The PDK used here is IHP SG13G2 with a modified .lib file: the timing, capacitance and power values were changed, while the .lef, .gds and wire RC files are unchanged. All results below are for the modified .lib, and differ from what the original PDK gives.

File: config.mk
export PLATFORM = ihp-sg13g2
export DESIGN_NAME = mem_arbiter
export DESIGN_NICKNAME = d
export VERILOG_FILES = /design/src/rtl/mem_arbiter.sv
export SDC_FILE = /design/constraint.sdc
export NUM_CORES = 1
export LEC_CHECK = 0
export ABC_AREA = 1
export BUFFER_PORTS_ARGS = -buffer_cell sg13g2_buf_2
export CAP_MARGIN = 20
export CORE_UTILIZATION = 50
export DETAILED_ROUTE_END_ITERATION = 10
export GPL_TIMING_DRIVEN = 0
export LIB_FILES = /design/modified/sg13g2_stdcell_typ_1p20V_25C.lib
export MAX_ROUTING_LAYER = Metal4
export PLACE_DENSITY = 0.88
export SLEW_MARGIN = 5
export SYNTH_ARGS = -nofsm -noshare
export SYNTH_HDL_FRONTEND = slang
export SYNTH_SLANG_ARGS = --single-unit
File: constraint.sdc
create_clock -name clk -period 1.2 [get_ports clk]
set_input_delay 0.18 -clock clk [delete_from_list [all_inputs] [get_ports clk]]
set_output_delay 0.18 -clock clk [all_outputs]
set_load 0.05 [all_outputs]
File: src/rtl/mem_arbiter.sv
// mem_arbiter: two-requester arbiter in front of a single-ported unified memory.
//
// An instruction-fetch port (if_*) and a load/store port (d_*) compete for one
// memory port (mem_*). Requests are level signals held until the matching done
// pulse. On a contest the port not granted last wins. Each transaction either
// completes on mem_ack or is aborted after TIMEOUT ack-free busy cycles, in which
// case done and err pulse together and the read-data registers keep their value.
//
// Ports
//   clk, reset                 clock, synchronous active-high reset
//   if_req/if_addr             fetch request and address
//   if_done/if_rdata           fetch completion pulse, fetched word (held)
//   d_req/d_we/d_addr/d_wdata/d_wmask   load/store request
//   d_done/d_rdata             load/store completion pulse, load data (held)
//   err                        abort pulse, coincident with the done pulse
//   mem_req/mem_we/mem_addr/mem_wdata/mem_wmask   registered memory request
//   mem_ack/mem_rdata          memory response
//   state_o                    FSM state for observation (0 IDLE, 1 BUSY_I, 2 BUSY_D)
//
// Handshake: a requester raises *_req with stable fields and keeps it high until
// its *_done pulse. Towards memory, mem_req and all mem_* fields stay constant
// from the grant edge until the edge on which mem_ack (or the timeout) is seen.

module mem_arbiter #(
   parameter int unsigned TIMEOUT = 255,
   parameter int unsigned AW      = 32
) (
   input  logic          clk,
   input  logic          reset,
   input  logic          if_req,
   input  logic [AW-1:0] if_addr,
   output logic          if_done,
   output logic [31:0]   if_rdata,
   input  logic          d_req,
   input  logic          d_we,
   input  logic [AW-1:0] d_addr,
   input  logic [31:0]   d_wdata,
   input  logic [3:0]    d_wmask,
   output logic          d_done,
   output logic [31:0]   d_rdata,
   output logic          err,
   output logic          mem_req,
   output logic          mem_we,
   output logic [AW-1:0] mem_addr,
   output logic [31:0]   mem_wdata,
   output logic [3:0]    mem_wmask,
   input  logic          mem_ack,
   input  logic [31:0]   mem_rdata,
   output logic [1:0]    state_o
);

   // Counter is at least 8 bits wide, wider only if TIMEOUT needs it.
   localparam int unsigned CW = ($clog2(TIMEOUT + 1) > 8) ? $clog2(TIMEOUT + 1) : 8;
   // Value held during the TIMEOUT-th ack-free busy cycle.
   localparam logic [CW-1:0] CNT_LAST = CW'(TIMEOUT - 1);

   typedef enum logic [1:0] {
      IDLE   = 2'd0,
      BUSY_I = 2'd1,
      BUSY_D = 2'd2
   } state_e;

   localparam logic GNT_I = 1'b0;
   localparam logic GNT_D = 1'b1;

   state_e          state_q, state_d;
   logic            last_gnt_q, last_gnt_d;
   logic [CW-1:0]   cnt_q, cnt_d;
   logic            mem_req_q, mem_req_d;
   logic            mem_we_q, mem_we_d;
   logic [AW-1:0]   mem_addr_q, mem_addr_d;
   logic [31:0]     mem_wdata_q, mem_wdata_d;
   logic [3:0]      mem_wmask_q, mem_wmask_d;
   logic            if_done_q, if_done_d;
   logic            d_done_q, d_done_d;
   logic            err_q, err_d;
   logic [31:0]     if_rdata_q, if_rdata_d;
   logic [31:0]     d_rdata_q, d_rdata_d;
   logic            pick_d;

   // D wins when it is the only requester, or on a contest when I went last.
   assign pick_d = d_req && (!if_req || (last_gnt_q == GNT_I));

   always_comb begin
      state_d     = state_q;
      last_gnt_d  = last_gnt_q;
      cnt_d       = cnt_q;
      mem_req_d   = mem_req_q;
      mem_we_d    = mem_we_q;
      mem_addr_d  = mem_addr_q;
      mem_wdata_d = mem_wdata_q;
      mem_wmask_d = mem_wmask_q;
      if_rdata_d  = if_rdata_q;
      d_rdata_d   = d_rdata_q;
      if_done_d   = 1'b0;
      d_done_d    = 1'b0;
      err_d       = 1'b0;

      case (state_q)
         IDLE: begin
            // mem_ack is not looked at here.
            if (pick_d) begin
               state_d     = BUSY_D;
               last_gnt_d  = GNT_D;
               cnt_d       = '0;
               mem_req_d   = 1'b1;
               mem_we_d    = d_we;
               mem_addr_d  = d_addr;
               mem_wdata_d = d_wdata;
               mem_wmask_d = d_wmask;
            end else if (if_req) begin
               state_d     = BUSY_I;
               last_gnt_d  = GNT_I;
               cnt_d       = '0;
               mem_req_d   = 1'b1;
               mem_we_d    = 1'b0;
               mem_addr_d  = if_addr;
               mem_wdata_d = '0;
               mem_wmask_d = '0;
            end
         end

         BUSY_I, BUSY_D: begin
            if (mem_ack) begin
               state_d   = IDLE;
               mem_req_d = 1'b0;
               if (state_q == BUSY_I) begin
                  if_rdata_d = mem_rdata;
                  if_done_d  = 1'b1;
               end else begin
                  // Stores leave the load-data register alone.
                  if (!mem_we_q) d_rdata_d = mem_rdata;
                  d_done_d = 1'b1;
               end
            end else if (cnt_q == CNT_LAST) begin
               state_d   = IDLE;
               mem_req_d = 1'b0;
               err_d     = 1'b1;
               if (state_q == BUSY_I) if_done_d = 1'b1;
               else                   d_done_d  = 1'b1;
            end else begin
               cnt_d = cnt_q + CW'(1);
            end
         end

         default: begin
            state_d   = IDLE;
            mem_req_d = 1'b0;
         end
      endcase
   end

   always_ff @(posedge clk) begin
      if (reset) begin
         state_q     <= IDLE;
         last_gnt_q  <= GNT_I;
         cnt_q       <= '0;
         mem_req_q   <= 1'b0;
         mem_we_q    <= 1'b0;
         mem_addr_q  <= '0;
         mem_wdata_q <= '0;
         mem_wmask_q <= '0;
         if_done_q   <= 1'b0;
         d_done_q    <= 1'b0;
         err_q       <= 1'b0;
         if_rdata_q  <= '0;
         d_rdata_q   <= '0;
      end else begin
         state_q     <= state_d;
         last_gnt_q  <= last_gnt_d;
         cnt_q       <= cnt_d;
         mem_req_q   <= mem_req_d;
         mem_we_q    <= mem_we_d;
         mem_addr_q  <= mem_addr_d;
         mem_wdata_q <= mem_wdata_d;
         mem_wmask_q <= mem_wmask_d;
         if_done_q   <= if_done_d;
         d_done_q    <= d_done_d;
         err_q       <= err_d;
         if_rdata_q  <= if_rdata_d;
         d_rdata_q   <= d_rdata_d;
      end
   end

   assign mem_req   = mem_req_q;
   assign mem_we    = mem_we_q;
   assign mem_addr  = mem_addr_q;
   assign mem_wdata = mem_wdata_q;
   assign mem_wmask = mem_wmask_q;
   assign if_done   = if_done_q;
   assign d_done    = d_done_q;
   assign err       = err_q;
   assign if_rdata  = if_rdata_q;
   assign d_rdata   = d_rdata_q;
   assign state_o   = state_q;

endmodule

File: ihp-sg13g2_excerpts/config.mk
# From ihp-sg13g2/config.mk (excerpt)
# A value set with ?= is a default, which the design's own settings replace.
export DONT_USE_CELLS += \
sg13g2_lgcp_1 \
sg13g2_sighold \
sg13g2_slgcp_1 \
sg13g2_dfrbp_2
export IO_PLACER_V ?= Metal2
export IO_PLACER_H ?= Metal3
export MIN_ROUTING_LAYER    ?= Metal2
export MAX_ROUTING_LAYER    ?= Metal5
File: ihp-sg13g2_excerpts/tech.lef
# From ihp-sg13g2/lef/sg13g2_tech.lef (excerpt)
LAYER Metal2
  TYPE ROUTING ;
  DIRECTION VERTICAL ;
  PITCH 0.48 ;
  WIDTH 0.20 ;
END Metal2
LAYER Metal3
  TYPE ROUTING ;
  DIRECTION HORIZONTAL ;
  PITCH 0.42 ;
  WIDTH 0.20 ;
END Metal3
LAYER Metal4
  TYPE ROUTING ;
  DIRECTION VERTICAL ;
  PITCH 0.48 ;
  WIDTH 0.20 ;
END Metal4
LAYER Metal5
  TYPE ROUTING ;
  DIRECTION HORIZONTAL ;
  PITCH 0.42 ;
  WIDTH 0.20 ;
END Metal5
# From ihp-sg13g2/lef/sg13g2_stdcell.lef (excerpt)
SITE CoreSite
  CLASS CORE ;
  SIZE 0.48 BY 3.78 ;
END CoreSite
File: ihp-sg13g2_excerpts/setRC.tcl
# From ihp-sg13g2/setRC.tcl (excerpt)
# Resistance in kohm and capacitance in pF, per um of wire. Final timing uses extracted values instead.
set_layer_rc -layer Metal2 -resistance 2.53519E-03 -capacitance 1.69121E-04
set_layer_rc -layer Metal3 -resistance 1.54329E-03 -capacitance 1.82832E-04
set_layer_rc -layer Metal4 -resistance 6.31424E-04 -capacitance 1.66454E-04
set_layer_rc -layer Metal5 -resistance 6.84051E-04 -capacitance 8.57431E-05
set_wire_rc -signal -resistance 2.07259E-03 -capacitance 1.73072E-04
set_wire_rc -clock -resistance 2.48603E-03 -capacitance 1.44812E-04
File: ihp-sg13g2_excerpts/modified/cells.lib
/* Modified .lib (not the original IHP SG13G2 values) */
/* An excerpt, not the whole library; the values are the modified ones that the flow read. It holds,
   for a selection of cell families, the type with the most instances after synthesis (run 1). It
   also covers part of the worst setup path after synthesis (run 1). Delay tables are given for some
   arcs of that path, cut to the rows and columns near its slews and loads. Where several tables fit
   an arc's edges, the slowest sets its delay; tables that set no delay on this path are left out.
   Further tables are examples, with their first few index points only. Other cells, attributes and
   tables are omitted. */
/* /design/modified/sg13g2_stdcell_typ_1p20V_25C.lib (modified) */
library (sg13g2_stdcell_typ_1p20V_25C) {
  delay_model : table_lookup;
  capacitive_load_unit (1,pf);
  leakage_power_unit : "1pW";
  time_unit : "1ns";
  voltage_unit : "1V";
  nom_voltage : 1.2;
  power_lut_template (POWER_7x7ds1) {
    variable_1 : input_transition_time;
    variable_2 : total_output_net_capacitance;
  }
  lu_table_template (TIMING_DELAY_7x7ds1) {
    variable_1 : input_net_transition;
    variable_2 : total_output_net_capacitance;
  }
  power_lut_template (passive_POWER_7x1ds1) {
    variable_1 : input_transition_time;
  }
  cell (sg13g2_a21oi_1) {
    area : 9.072;
    cell_leakage_power : 100.74;
    pin (Y) {
      direction : "output";
      function : "!((A1*A2)+B1)";
      max_capacitance : 0.3;
      internal_power () {
        related_pin : "B1";
        rise_power (POWER_7x7ds1) {
          index_1 ("0.0186, 0.0966");
          index_2 ("0.001, 0.0234, 0.039");
          values ( \
            "0.00191816, 0.00230087, 0.00226557", \
            "0.00186732, 0.00208801, 0.00212909" \
          );
        }
      }
    }
    pin (A1) {
      direction : "input";
      capacitance : 0.00412907;
    }
    pin (A2) {
      direction : "input";
      capacitance : 0.0041778;
    }
    pin (B1) {
      direction : "input";
      capacitance : 0.00394326;
    }
  }
  cell (sg13g2_a22oi_1) {
    area : 10.8486;
    pin (Y) {
      direction : "output";
      function : "!((A1*A2)+(B1*B2))";
      max_capacitance : 0.3;
      timing () {
        related_pin : "B2";
        timing_sense : negative_unate;
        timing_type : combinational;
        when : "(A1 * !A2)";
        cell_fall (TIMING_DELAY_7x7ds1) {
          index_1 ("0.0186, 0.0966");
          index_2 ("0.001, 0.0234");
          values ( \
            "0.0342567, 0.127223", \
            "0.0592518, 0.168715" \
          );
        }
      }
    }
    pin (A1) {
      direction : "input";
      capacitance : 0.00425195;
    }
    pin (A2) {
      direction : "input";
      capacitance : 0.0042411;
    }
    pin (B1) {
      direction : "input";
      capacitance : 0.00416188;
    }
    pin (B2) {
      direction : "input";
      capacitance : 0.00413108;
    }
  }
  cell (sg13g2_buf_8) {
    area : 23.5872;
    cell_leakage_power : 948.985;
    pin (X) {
      direction : "output";
      function : "A";
      max_capacitance : 2.4;
      timing () {
        related_pin : "A";
        timing_sense : positive_unate;
        timing_type : combinational;
        cell_rise (TIMING_DELAY_7x7ds1) {
          index_1 ("0.0186, 0.0966, 0.174");
          index_2 ("0.001, 0.1872");
          values ( \
            "0.0804534, 0.185344", \
            "0.134897, 0.241481", \
            "0.170317, 0.279729" \
          );
        }
      }
    }
    pin (A) {
      direction : "input";
      capacitance : 0.0117351;
    }
  }
  cell (sg13g2_dfrbpq_1) {
    area : 48.9888;
    cell_leakage_power : 525.831;
    pin (Q) {
      direction : "output";
      function : "IQ";
      max_capacitance : 0.3;
      timing () {
        related_pin : "CLK";
        timing_sense : non_unate;
        timing_type : rising_edge;
        cell_fall (TIMING_DELAY_7x7ds1) {
          index_1 ("0.0186, 0.0966");
          index_2 ("0.039, 0.0648");
          values ( \
            "0.229107, 0.282807", \
            "0.264707, 0.318379" \
          );
        }
      }
    }
    pin (CLK) {
      direction : "input";
      capacitance : 0.00290816;
      internal_power () {
        rise_power (passive_POWER_7x1ds1) {
          index_1 ("0.0186, 0.0966");
          values ( \
            "0.00850604, 0.00820859" \
          );
        }
      }
    }
    pin (D) {
      direction : "input";
      capacitance : 0.0014906;
    }
    pin (RESET_B) {
      direction : "input";
      capacitance : 0.00534099;
    }
    ff (IQ,IQN) {
      clear : "RESET_B'";
      clocked_on : "CLK";
      next_state : "D";
    }
  }
  cell (sg13g2_inv_1) {
    area : 5.4432;
    cell_leakage_power : 44.1022;
    pin (Y) {
      direction : "output";
      function : "!(A)";
      max_capacitance : 0.3;
      timing () {
        related_pin : "A";
        timing_sense : negative_unate;
        timing_type : combinational;
        cell_rise (TIMING_DELAY_7x7ds1) {
          index_1 ("0.0186, 0.0966, 0.174");
          index_2 ("0.001, 0.0234");
          values ( \
            "0.0205647, 0.0848969", \
            "0.0398334, 0.127379", \
            "0.0494593, 0.16103" \
          );
        }
      }
    }
    pin (A) {
      direction : "input";
      capacitance : 0.00298215;
    }
  }
  cell (sg13g2_nand2_1) {
    area : 7.2576;
    cell_leakage_power : 72.3086;
    pin (Y) {
      direction : "output";
      function : "!(A*B)";
      max_capacitance : 0.3;
      internal_power () {
        related_pin : "B";
        rise_power (POWER_7x7ds1) {
          index_1 ("0.0186, 0.0966, 0.174");
          index_2 ("0.001, 0.0234, 0.039");
          values ( \
            "0.00130434, 0.001403, 0.00138649", \
            "0.00120234, 0.00131197, 0.00131545", \
            "0.00128013, 0.00127074, 0.00129555" \
          );
        }
      }
    }
    pin (A) {
      direction : "input";
      capacitance : 0.00349198;
    }
    pin (B) {
      direction : "input";
      capacitance : 0.00360353;
    }
  }
  cell (sg13g2_nand2b_2) {
    area : 14.5152;
    pin (Y) {
      direction : "output";
      function : "!(!A_N*B)";
      max_capacitance : 0.6;
      timing () {
        related_pin : "B";
        timing_sense : negative_unate;
        timing_type : combinational;
        cell_fall (TIMING_DELAY_7x7ds1) {
          index_1 ("0.0186, 0.0966");
          index_2 ("0.001, 0.0468");
          values ( \
            "0.0222722, 0.104568", \
            "0.0393242, 0.138005" \
          );
        }
      }
    }
    pin (A_N) {
      direction : "input";
      capacitance : 0.00266161;
    }
    pin (B) {
      direction : "input";
      capacitance : 0.00679495;
    }
  }
  cell (sg13g2_nor2_1) {
    area : 7.2576;
    cell_leakage_power : 58.0465;
    pin (Y) {
      direction : "output";
      function : "!(A+B)";
      max_capacitance : 0.3;
    }
    pin (A) {
      direction : "input";
      capacitance : 0.00279743;
    }
    pin (B) {
      direction : "input";
      capacitance : 0.00268554;
    }
  }
  cell (sg13g2_nor2_2) {
    area : 10.8864;
    pin (Y) {
      direction : "output";
      function : "!(A+B)";
      max_capacitance : 0.3;
      timing () {
        related_pin : "B";
        timing_sense : negative_unate;
        timing_type : combinational;
        cell_rise (TIMING_DELAY_7x7ds1) {
          index_1 ("0.0186, 0.0966, 0.174, 0.3294");
          index_2 ("0.001, 0.0234");
          values ( \
            "0.0260912, 0.0834264", \
            "0.0433313, 0.111923", \
            "0.0522026, 0.135755", \
            "0.0645056, 0.172197" \
          );
        }
      }
    }
    pin (A) {
      direction : "input";
      capacitance : 0.00533905;
    }
    pin (B) {
      direction : "input";
      capacitance : 0.00515597;
    }
  }
  cell (sg13g2_o21ai_1) {
    area : 9.072;
    cell_leakage_power : 111.443;
    pin (Y) {
      direction : "output";
      function : "!((A1+A2)*B1)";
      max_capacitance : 0.3;
      timing () {
        related_pin : "A1";
        timing_sense : negative_unate;
        timing_type : combinational;
        cell_rise (TIMING_DELAY_7x7ds1) {
          index_1 ("0.0186, 0.0966");
          index_2 ("0.001, 0.0234, 0.039");
          values ( \
            "0.102267, 0.342149, 0.506406", \
            "0.145883, 0.391729, 0.556418" \
          );
        }
      }
    }
    pin (A1) {
      direction : "input";
      capacitance : 0.00414701;
    }
    pin (A2) {
      direction : "input";
      capacitance : 0.00410894;
    }
    pin (B1) {
      direction : "input";
      capacitance : 0.00394784;
    }
  }
  cell (sg13g2_tiehi) {
    area : 7.2576;
    cell_leakage_power : 49.9368;
    pin (L_HI) {
      direction : "output";
      function : "1";
    }
  }
  cell (sg13g2_xnor2_1) {
    area : 14.5152;
    cell_leakage_power : 188.924;
    pin (Y) {
      direction : "output";
      function : "!(A^B)";
      max_capacitance : 0.3;
      timing () {
        related_pin : "A";
        timing_sense : non_unate;
        timing_type : combinational;
        cell_rise (TIMING_DELAY_7x7ds1) {
          index_1 ("0.0186, 0.0966, 0.174");
          index_2 ("0.001, 0.0234");
          values ( \
            "0.0516763, 0.177094", \
            "0.0778409, 0.207654", \
            "0.0940948, 0.234049" \
          );
        }
      }
    }
    pin (A) {
      direction : "input";
      capacitance : 0.00500339;
    }
    pin (B) {
      direction : "input";
      capacitance : 0.0045286;
    }
  }
}
(results with the modified .lib)
### Use of the excerpt's cells after synthesis (run 1)

Instances and area
* dfrbpq_1: number 148, area of all instances 7250.3 µm²
* a21oi_1: number 93, area of all instances 843.7 µm²
* nand2_1: number 93, area of all instances 675.0 µm²
* inv_1: number 77, area of all instances 419.1 µm²
* o21ai_1: number 65, area of all instances 589.7 µm²
* nor2_1: number 65, area of all instances 471.7 µm²
* a22oi_1: number 51, area of all instances 553.3 µm²
* buf_8: number 20, area of all instances 471.7 µm²
* nor2_2: number 4, area of all instances 43.5 µm²
* nand2b_2: number 1, area of all instances 14.5 µm²
* xnor2_1: number 1, area of all instances 14.5 µm²
* tiehi: number 1, area of all instances 7.3 µm²
* other types (11): number 91, area of all instances 899.9 µm²
* all cells: number 710, area of all instances 12254.3 µm²

### Slew, load and delay along the worst setup path after synthesis (run 1)

Ideal clock, no wire load.

* path kind: register -> register
* clock arrival at the launching flip-flop: 0.0000 ns

Arc by arc
* dfrbpq_1: arc CLK->Q, edge in and out rise->fall, input transition 0.0000 ns, load capacitance 0.0613 pF, arc delay 0.2670 ns, output arrival 0.2670 ns
* nor2_2: arc B->Y, edge in and out fall->rise, input transition 0.1801 ns, load capacitance 0.0104 pF, arc delay 0.0883 ns, output arrival 0.3554 ns
* nand2b_2: arc B->Y, edge in and out rise->fall, input transition 0.0734 ns, load capacitance 0.0115 pF, arc delay 0.0558 ns, output arrival 0.4112 ns
* buf_8: arc A->X, edge in and out fall->fall, input transition 0.0451 ns, load capacitance 0.0356 pF, arc delay 0.1266 ns, output arrival 0.5378 ns
* nor2_2: arc B->Y, edge in and out fall->rise, input transition 0.0426 ns, load capacitance 0.0119 pF, arc delay 0.0611 ns, output arrival 0.5989 ns
* buf_8: arc A->X, edge in and out rise->rise, input transition 0.0590 ns, load capacitance 0.0834 pF, arc delay 0.1554 ns, output arrival 0.7543 ns
* buf_16: arc A->X, edge in and out rise->rise, input transition 0.0799 ns, load capacitance 0.0578 pF, arc delay 0.1396 ns, output arrival 0.8940 ns
* buf_16: arc A->X, edge in and out rise->rise, input transition 0.0445 ns, load capacitance 0.0415 pF, arc delay 0.1102 ns, output arrival 1.0041 ns
* a22oi_1: arc B2->Y, edge in and out rise->fall, input transition 0.0366 ns, load capacitance 0.0026 pF, arc delay 0.0470 ns, output arrival 1.0512 ns
* nor2_1: arc B->Y, edge in and out fall->rise, input transition 0.0748 ns, load capacitance 0.0015 pF, arc delay 0.0462 ns, output arrival 1.0973 ns

* arrival time: 1.0973 ns
* data required time: 1.0858 ns
* path slack: -0.0115 ns

(results with the modified .lib)
==> run_results.csv, run 1 <==
group,metric,value,unit
status,outcome,"stopped before the end",
status,lastStage,"global routing (5_1_grt)",
status,run_error,"[ERROR DPL-0038] Utilization greater than 100%, impossible to legalize",
placed_design,numPlacedInstances,1178,
logic_synthesis,synth_largest_type_area_fraction,59.2,%
logic_synthesis,postSynthRegisterBits,148,
placed_design,placement.io_buffers,275,
cts,max-clock-path-buffers,3,
logic_synthesis,ys_top_cells_by_area,"sg13g2_dfrbpq_1 59%, sg13g2_a21oi_1 6.9%, sg13g2_nand2_1 5.5%",
placed_design,placed_instance_area,0.0162,mm2
logic_synthesis,ys.warnings.count,1,
floorplanning,initial_utilization,50.7,%
logic_synthesis,post_synth_instance_area,0.0123,mm2
cts,htree_levels,5,
cts,cts_root_buffer,"sg13g2_buf_8",
logic_synthesis,postSynthCellCount,710,
logic_synthesis,postSynth.topFlopCell,"sg13g2_dfrbpq_1",
global_routing,largest_net_degree_at_the_start_of_global_routing,17,
logic_synthesis,synth.lib_cells_used.distinct,23,
floorplanning,dieHeight,192,um
floorplanning,rows,41,
cts,clkSinkCount,148,
sta,worstEndpointType,"register input",
sta,repair-timing-grt-worst-ep,"d_rdata[27]$_SDFFE_PP0P_/D",
placed_design,detailedPlacementHpwl,25400,um
logic_synthesis,synth.largest_area_cell,"sg13g2_dfrbpq_1",
floorplanning,dieWidth,192,um
logic_synthesis,synth.most_common_cell,"sg13g2_dfrbpq_1",
logic_synthesis,sequential_element_share_of_the_synthesized_area,59.2,%
logic_synthesis,syn_avg_cell_area,17.3,um2
logic_synthesis,synth_commonest_cells,"148 x sg13g2_dfrbpq_1, 93 x sg13g2_a21oi_1, 93 x sg13g2_nand2_1, 77 x sg13g2_inv_1",
cts,cts-buffers-inserted,49,
floorplanning,num_io_pins,277,
placed_design,place.gp.congestion,0.731,
==> per-stage QoR <==
| step | worst slack (ns) | hold slack, ns | utilization, % | setup TNS [ns] |
|---|---|---|---|---|
| 2_1_floorplan | 0.0510 | 0.244 | - | 0 |
| 3_3_place_gp | -0.0684 | 0.254 | 65.4 | -1.14 |
| 3_5_place_dp | -0.922 | 0.266 | 66.8 | -75.80 |
| 4_1_cts | -0.106 | -0.113 | 96.2 | -3.34 |
==> kinds of logic after synthesis <==
logic type / Yosys count / share of synthesized area (%)
DFF: 148 / 59.2
other: 1 / 0.0592
buffers and inverters: 130 / 10.3
and+or+nand+nor: 221 / 14.2
AOI/OAI and AO/OA: 209 / 16.2
xor gates and xnor gates: 1 / 0.118
==> repair_timing <==
item,in CTS
setup endpoints to repair,274
pin swaps,17
gates resized for setup,526
endpoints found under the hold margin,143
hold buffers,142
setup buffers,26
==> run 2: changes to the inputs <==
CORE_UTILIZATION = 35   (was 50)
MAX_ROUTING_LAYER = not set   (was Metal4)
PLACE_DENSITY = not set   (was 0.88)
PLACE_DENSITY_LB_ADDON = 0.15   (was not set)
(results with the modified .lib)
==> run 2 against run 1 <==
  * The flow now finishes, with violations (negative hold slack, max-fanout violations, negative setup slack)
  * Synthesized cell count stayed put
  * Area after synthesis unchanged
==> run_results.csv, run 2 <==
group,metric,value,unit
logic_synthesis,postSynth.topFlopCell,"sg13g2_dfrbpq_1",
logic_synthesis,synth_commonest_cells,"148 x sg13g2_dfrbpq_1, 93 x sg13g2_a21oi_1, 93 x sg13g2_nand2_1, 77 x sg13g2_inv_1",
sta,finalHoldWorstSlack,-0.0548,ns
final_layout,post_route_cells_drive_above_1_share,42.3,%
run,max_cap_violations,0,
sta,setup_skew,0.00566,ns
final_layout,most-common-layout-cells,"199 x sg13g2_buf_8, 155 x sg13g2_buf_2, 148 x sg13g2_tiehi",
worst_setup_path,crit_path_end_kind,"register",
logic_synthesis,synth.most_common_cell,"sg13g2_dfrbpq_1",
logic_synthesis,postSynthCellCount,710,
final_layout,most_common_cell_after_layout_fill_and_taps_aside,"sg13g2_buf_8",
final_layout,finalCoreUtilization,71.2,%
power_and_ir_drop,powerDensity,565,mW/mm2
final_layout,design.final.nets,1600,
logic_synthesis,syn_avg_cell_area,17.3,um2
global_routing,grt_pass1_vias,7681,
power_and_ir_drop,leak_pwr,999,nW
sta,report.final.slew_viol_count,0,
logic_synthesis,ys.warnings.count,1,
final_layout,n_diodes,0,
power_and_ir_drop,totalPowerFinal,13.9,mW
cts,cts_clk_pin_slew_worst_paths,0.04,ns
cts,htree_levels,5,
floorplanning,dieArea,0.0493,mm2
placed_design,place.gp.congestion,0.532,
floorplanning,dieWidth,222,um
floorplanning,floorplan.tapcells,0,
logic_synthesis,synth.lib_cells_used.distinct,23,
global_routing,grt_antenna_before_repair,0,
final_layout,count_of_fill_cells_added_during_filler_insertion,1418,
logic_synthesis,ys_top_cells_by_area,"sg13g2_dfrbpq_1 59%, sg13g2_a21oi_1 6.9%, sg13g2_nand2_1 5.5%",
global_routing,global_route.overflow_total,0,
drt,routed_wire_length_per_instance,28.2,um
placed_design,numPlacedInstances,1178,
cts,cts-buffers-inserted,49,
logic_synthesis,synth.largest_area_cell,"sg13g2_dfrbpq_1",
worst_setup_path,critical_path_data_required_time,1.73,ns
power_and_ir_drop,worst_ir_drop_vdd,22.1,mV
drt,drt_iter0_markers,385,
sta,final_period_minus_worst_setup_slack,1.35,ns
placed_design,placed_instance_area,0.0162,mm2
sta,finalHoldViolCount,1,
worst_setup_path,critical_path.startpoint_type,"register",
logic_synthesis,synth_largest_type_area_fraction,59.2,%
cts,clk-insertion-delay-late,0.65,ns
hold_path,hold_start,"d_req",
logic_synthesis,post_synth_instance_area,0.0123,mm2
placed_design,detailedPlacementHpwl,26000,um
sta,timing.fmax,0.742,GHz
sta,setup_viol,67,
drt,drc_markers,0,
placed_design,placement.io_buffers,275,
cts,clkSinkCount,148,
final_layout,area.growth.synth_to_final,101,%
global_routing,total_routing_resource_utilization_after_global_routing,10.5,%
drt,avgViaCountPerCell,5.14,
floorplanning,dieHeight,222,um
worst_setup_path,critical_path.reg2reg.startpoint,"state_o[1]$_SDFFE_PP0P_",
final_layout,finish.instance_area,0.0246,mm2
floorplanning,num_io_pins,277,
drt,firstDrtPassIters,4,
sta,fin_crit_sh,112,%
sta,max_slew_margin,83.0,%
floorplanning,initial_utilization,35.4,%
hold_path,worst_hold_path_type,"input port to register",
cts,cts_root_buffer,"sg13g2_buf_8",
drt,drtAntennaViolNets,0,
worst_setup_path,critPathLaunch,"state_o[1]$_SDFFE_PP0P_",
sta,worst_pin_slew,0.426,ns
sta,grt_setup_unrepaired,"true",
global_routing,first_pass_grt_wire_length,58500,um
logic_synthesis,postSynthRegisterBits,148,
final_layout,instances_no_fill,1472,
worst_setup_path,cp.arrival,1.87,ns
cts,tritoncts,"built",
sta,finalWorstSetupSlack,-0.148,ns
drt,routed_wl,41500,um
global_routing,largest_net_degree_at_the_start_of_global_routing,17,
sta,drv_fanout,1,
status,failed_checks,"negative hold slack, max-fanout violations, negative setup slack",
floorplanning,rows,49,
logic_synthesis,sequential_element_share_of_the_synthesized_area,59.2,%
worst_setup_path,crit_type,"register to register",
drt,route.vias.total,7560,
worst_setup_path,crit_path_max_fanout,8,
cts,max-clock-path-buffers,3,
status,outcome,"finished with violations",
cts,cts_hold_repair.buffers,140,
floorplanning,placeableCoreArea,0.0346,mm2
## run 2: power breakdown
part / total, mW / switching, mW / internal [mW]
combinational: 2.99 / 1.63 / 1.35
clock: 5.17 / 2.08 / 3.09
sequential: 5.76 / 0.229 / 5.53
## run 2: final cells by class
cell class	instances	area, um2	area share (%)
repair buffers	566	9130	37.1
flip-flops and latches	148	7500	30.5
multi-input cells	431	4000	16.2
clock buffers	61	1590	6.46
tie cells	148	1070	4.36
plain buffers	39	875	3.55
inverters	79	463	1.88
## run 2: logic make-up after synthesis
logic type                synth area share, %
DFF                                      59.2
AOI/OAI and AO/OA                        16.2
buffers and inverters                    10.3
xor gates and xnor gates                0.118
and+or+nand+nor                          14.2
other                                  0.0592
## run 2: path summary, 6_finish.rpt
path / end / slack (ns) / cells after the start
worst min-delay path: mem_addr[15]$_SDFFE_PP0P_ / -0.05 / 6
worst max-delay path: mem_wdata[24]$_SDFFE_PP0P_ / -0.15 / 9
worst max register to register: mem_wdata[24]$_SDFFE_PP0P_ / -0.15 / 9
worst min register to register: last_gnt_q$_SDFFE_PP0P_ / 0.27 / 2
## run 2: critical path: stages (launching register included)
cell and delay (ns):
sg13g2_dfrbpq_2 0.20, sg13g2_nor2_2 0.07, sg13g2_nand2b_2 0.12, sg13g2_nor2_2 0.09, sg13g2_buf_8 0.16, sg13g2_buf_1 0.16, sg13g2_buf_8 0.16, sg13g2_buf_16 0.13
sg13g2_a22oi_1 0.07, sg13g2_nor2_1 0.07
## run 2: timing repair
action | 4_1_cts | 5_1_grt
pin swaps | 12 | 31
endpoints found under the setup margin | 277 | 269
setup buffers | 21 | 86
endpoints found under the hold margin | 143 | 1
gates resized for setup | 541 | 107
## run 2: metrics by stage
step / worst slack, ns / setup TNS, ns
global placement: -0.0830 / -2.95
floorplan: 0.0510 / 0
global route: -0.228 / -13.27
detailed placement: -0.991 / -82.15
finish: -0.148 / -4.39
CTS: -0.144 / -3.09
## run 2: metal layers
metal   share of wire [%]  wire length (um)  up-vias  track usage, %
Metal2                 55             22900     3529            27.2
Metal5                  0                 0        -               0
Metal3                 41             17200      216            15.8
Metal1                  -                 -     3815               -
Metal4                3.3              1390        0           0.107
Power figures use the tool's default switching activity.
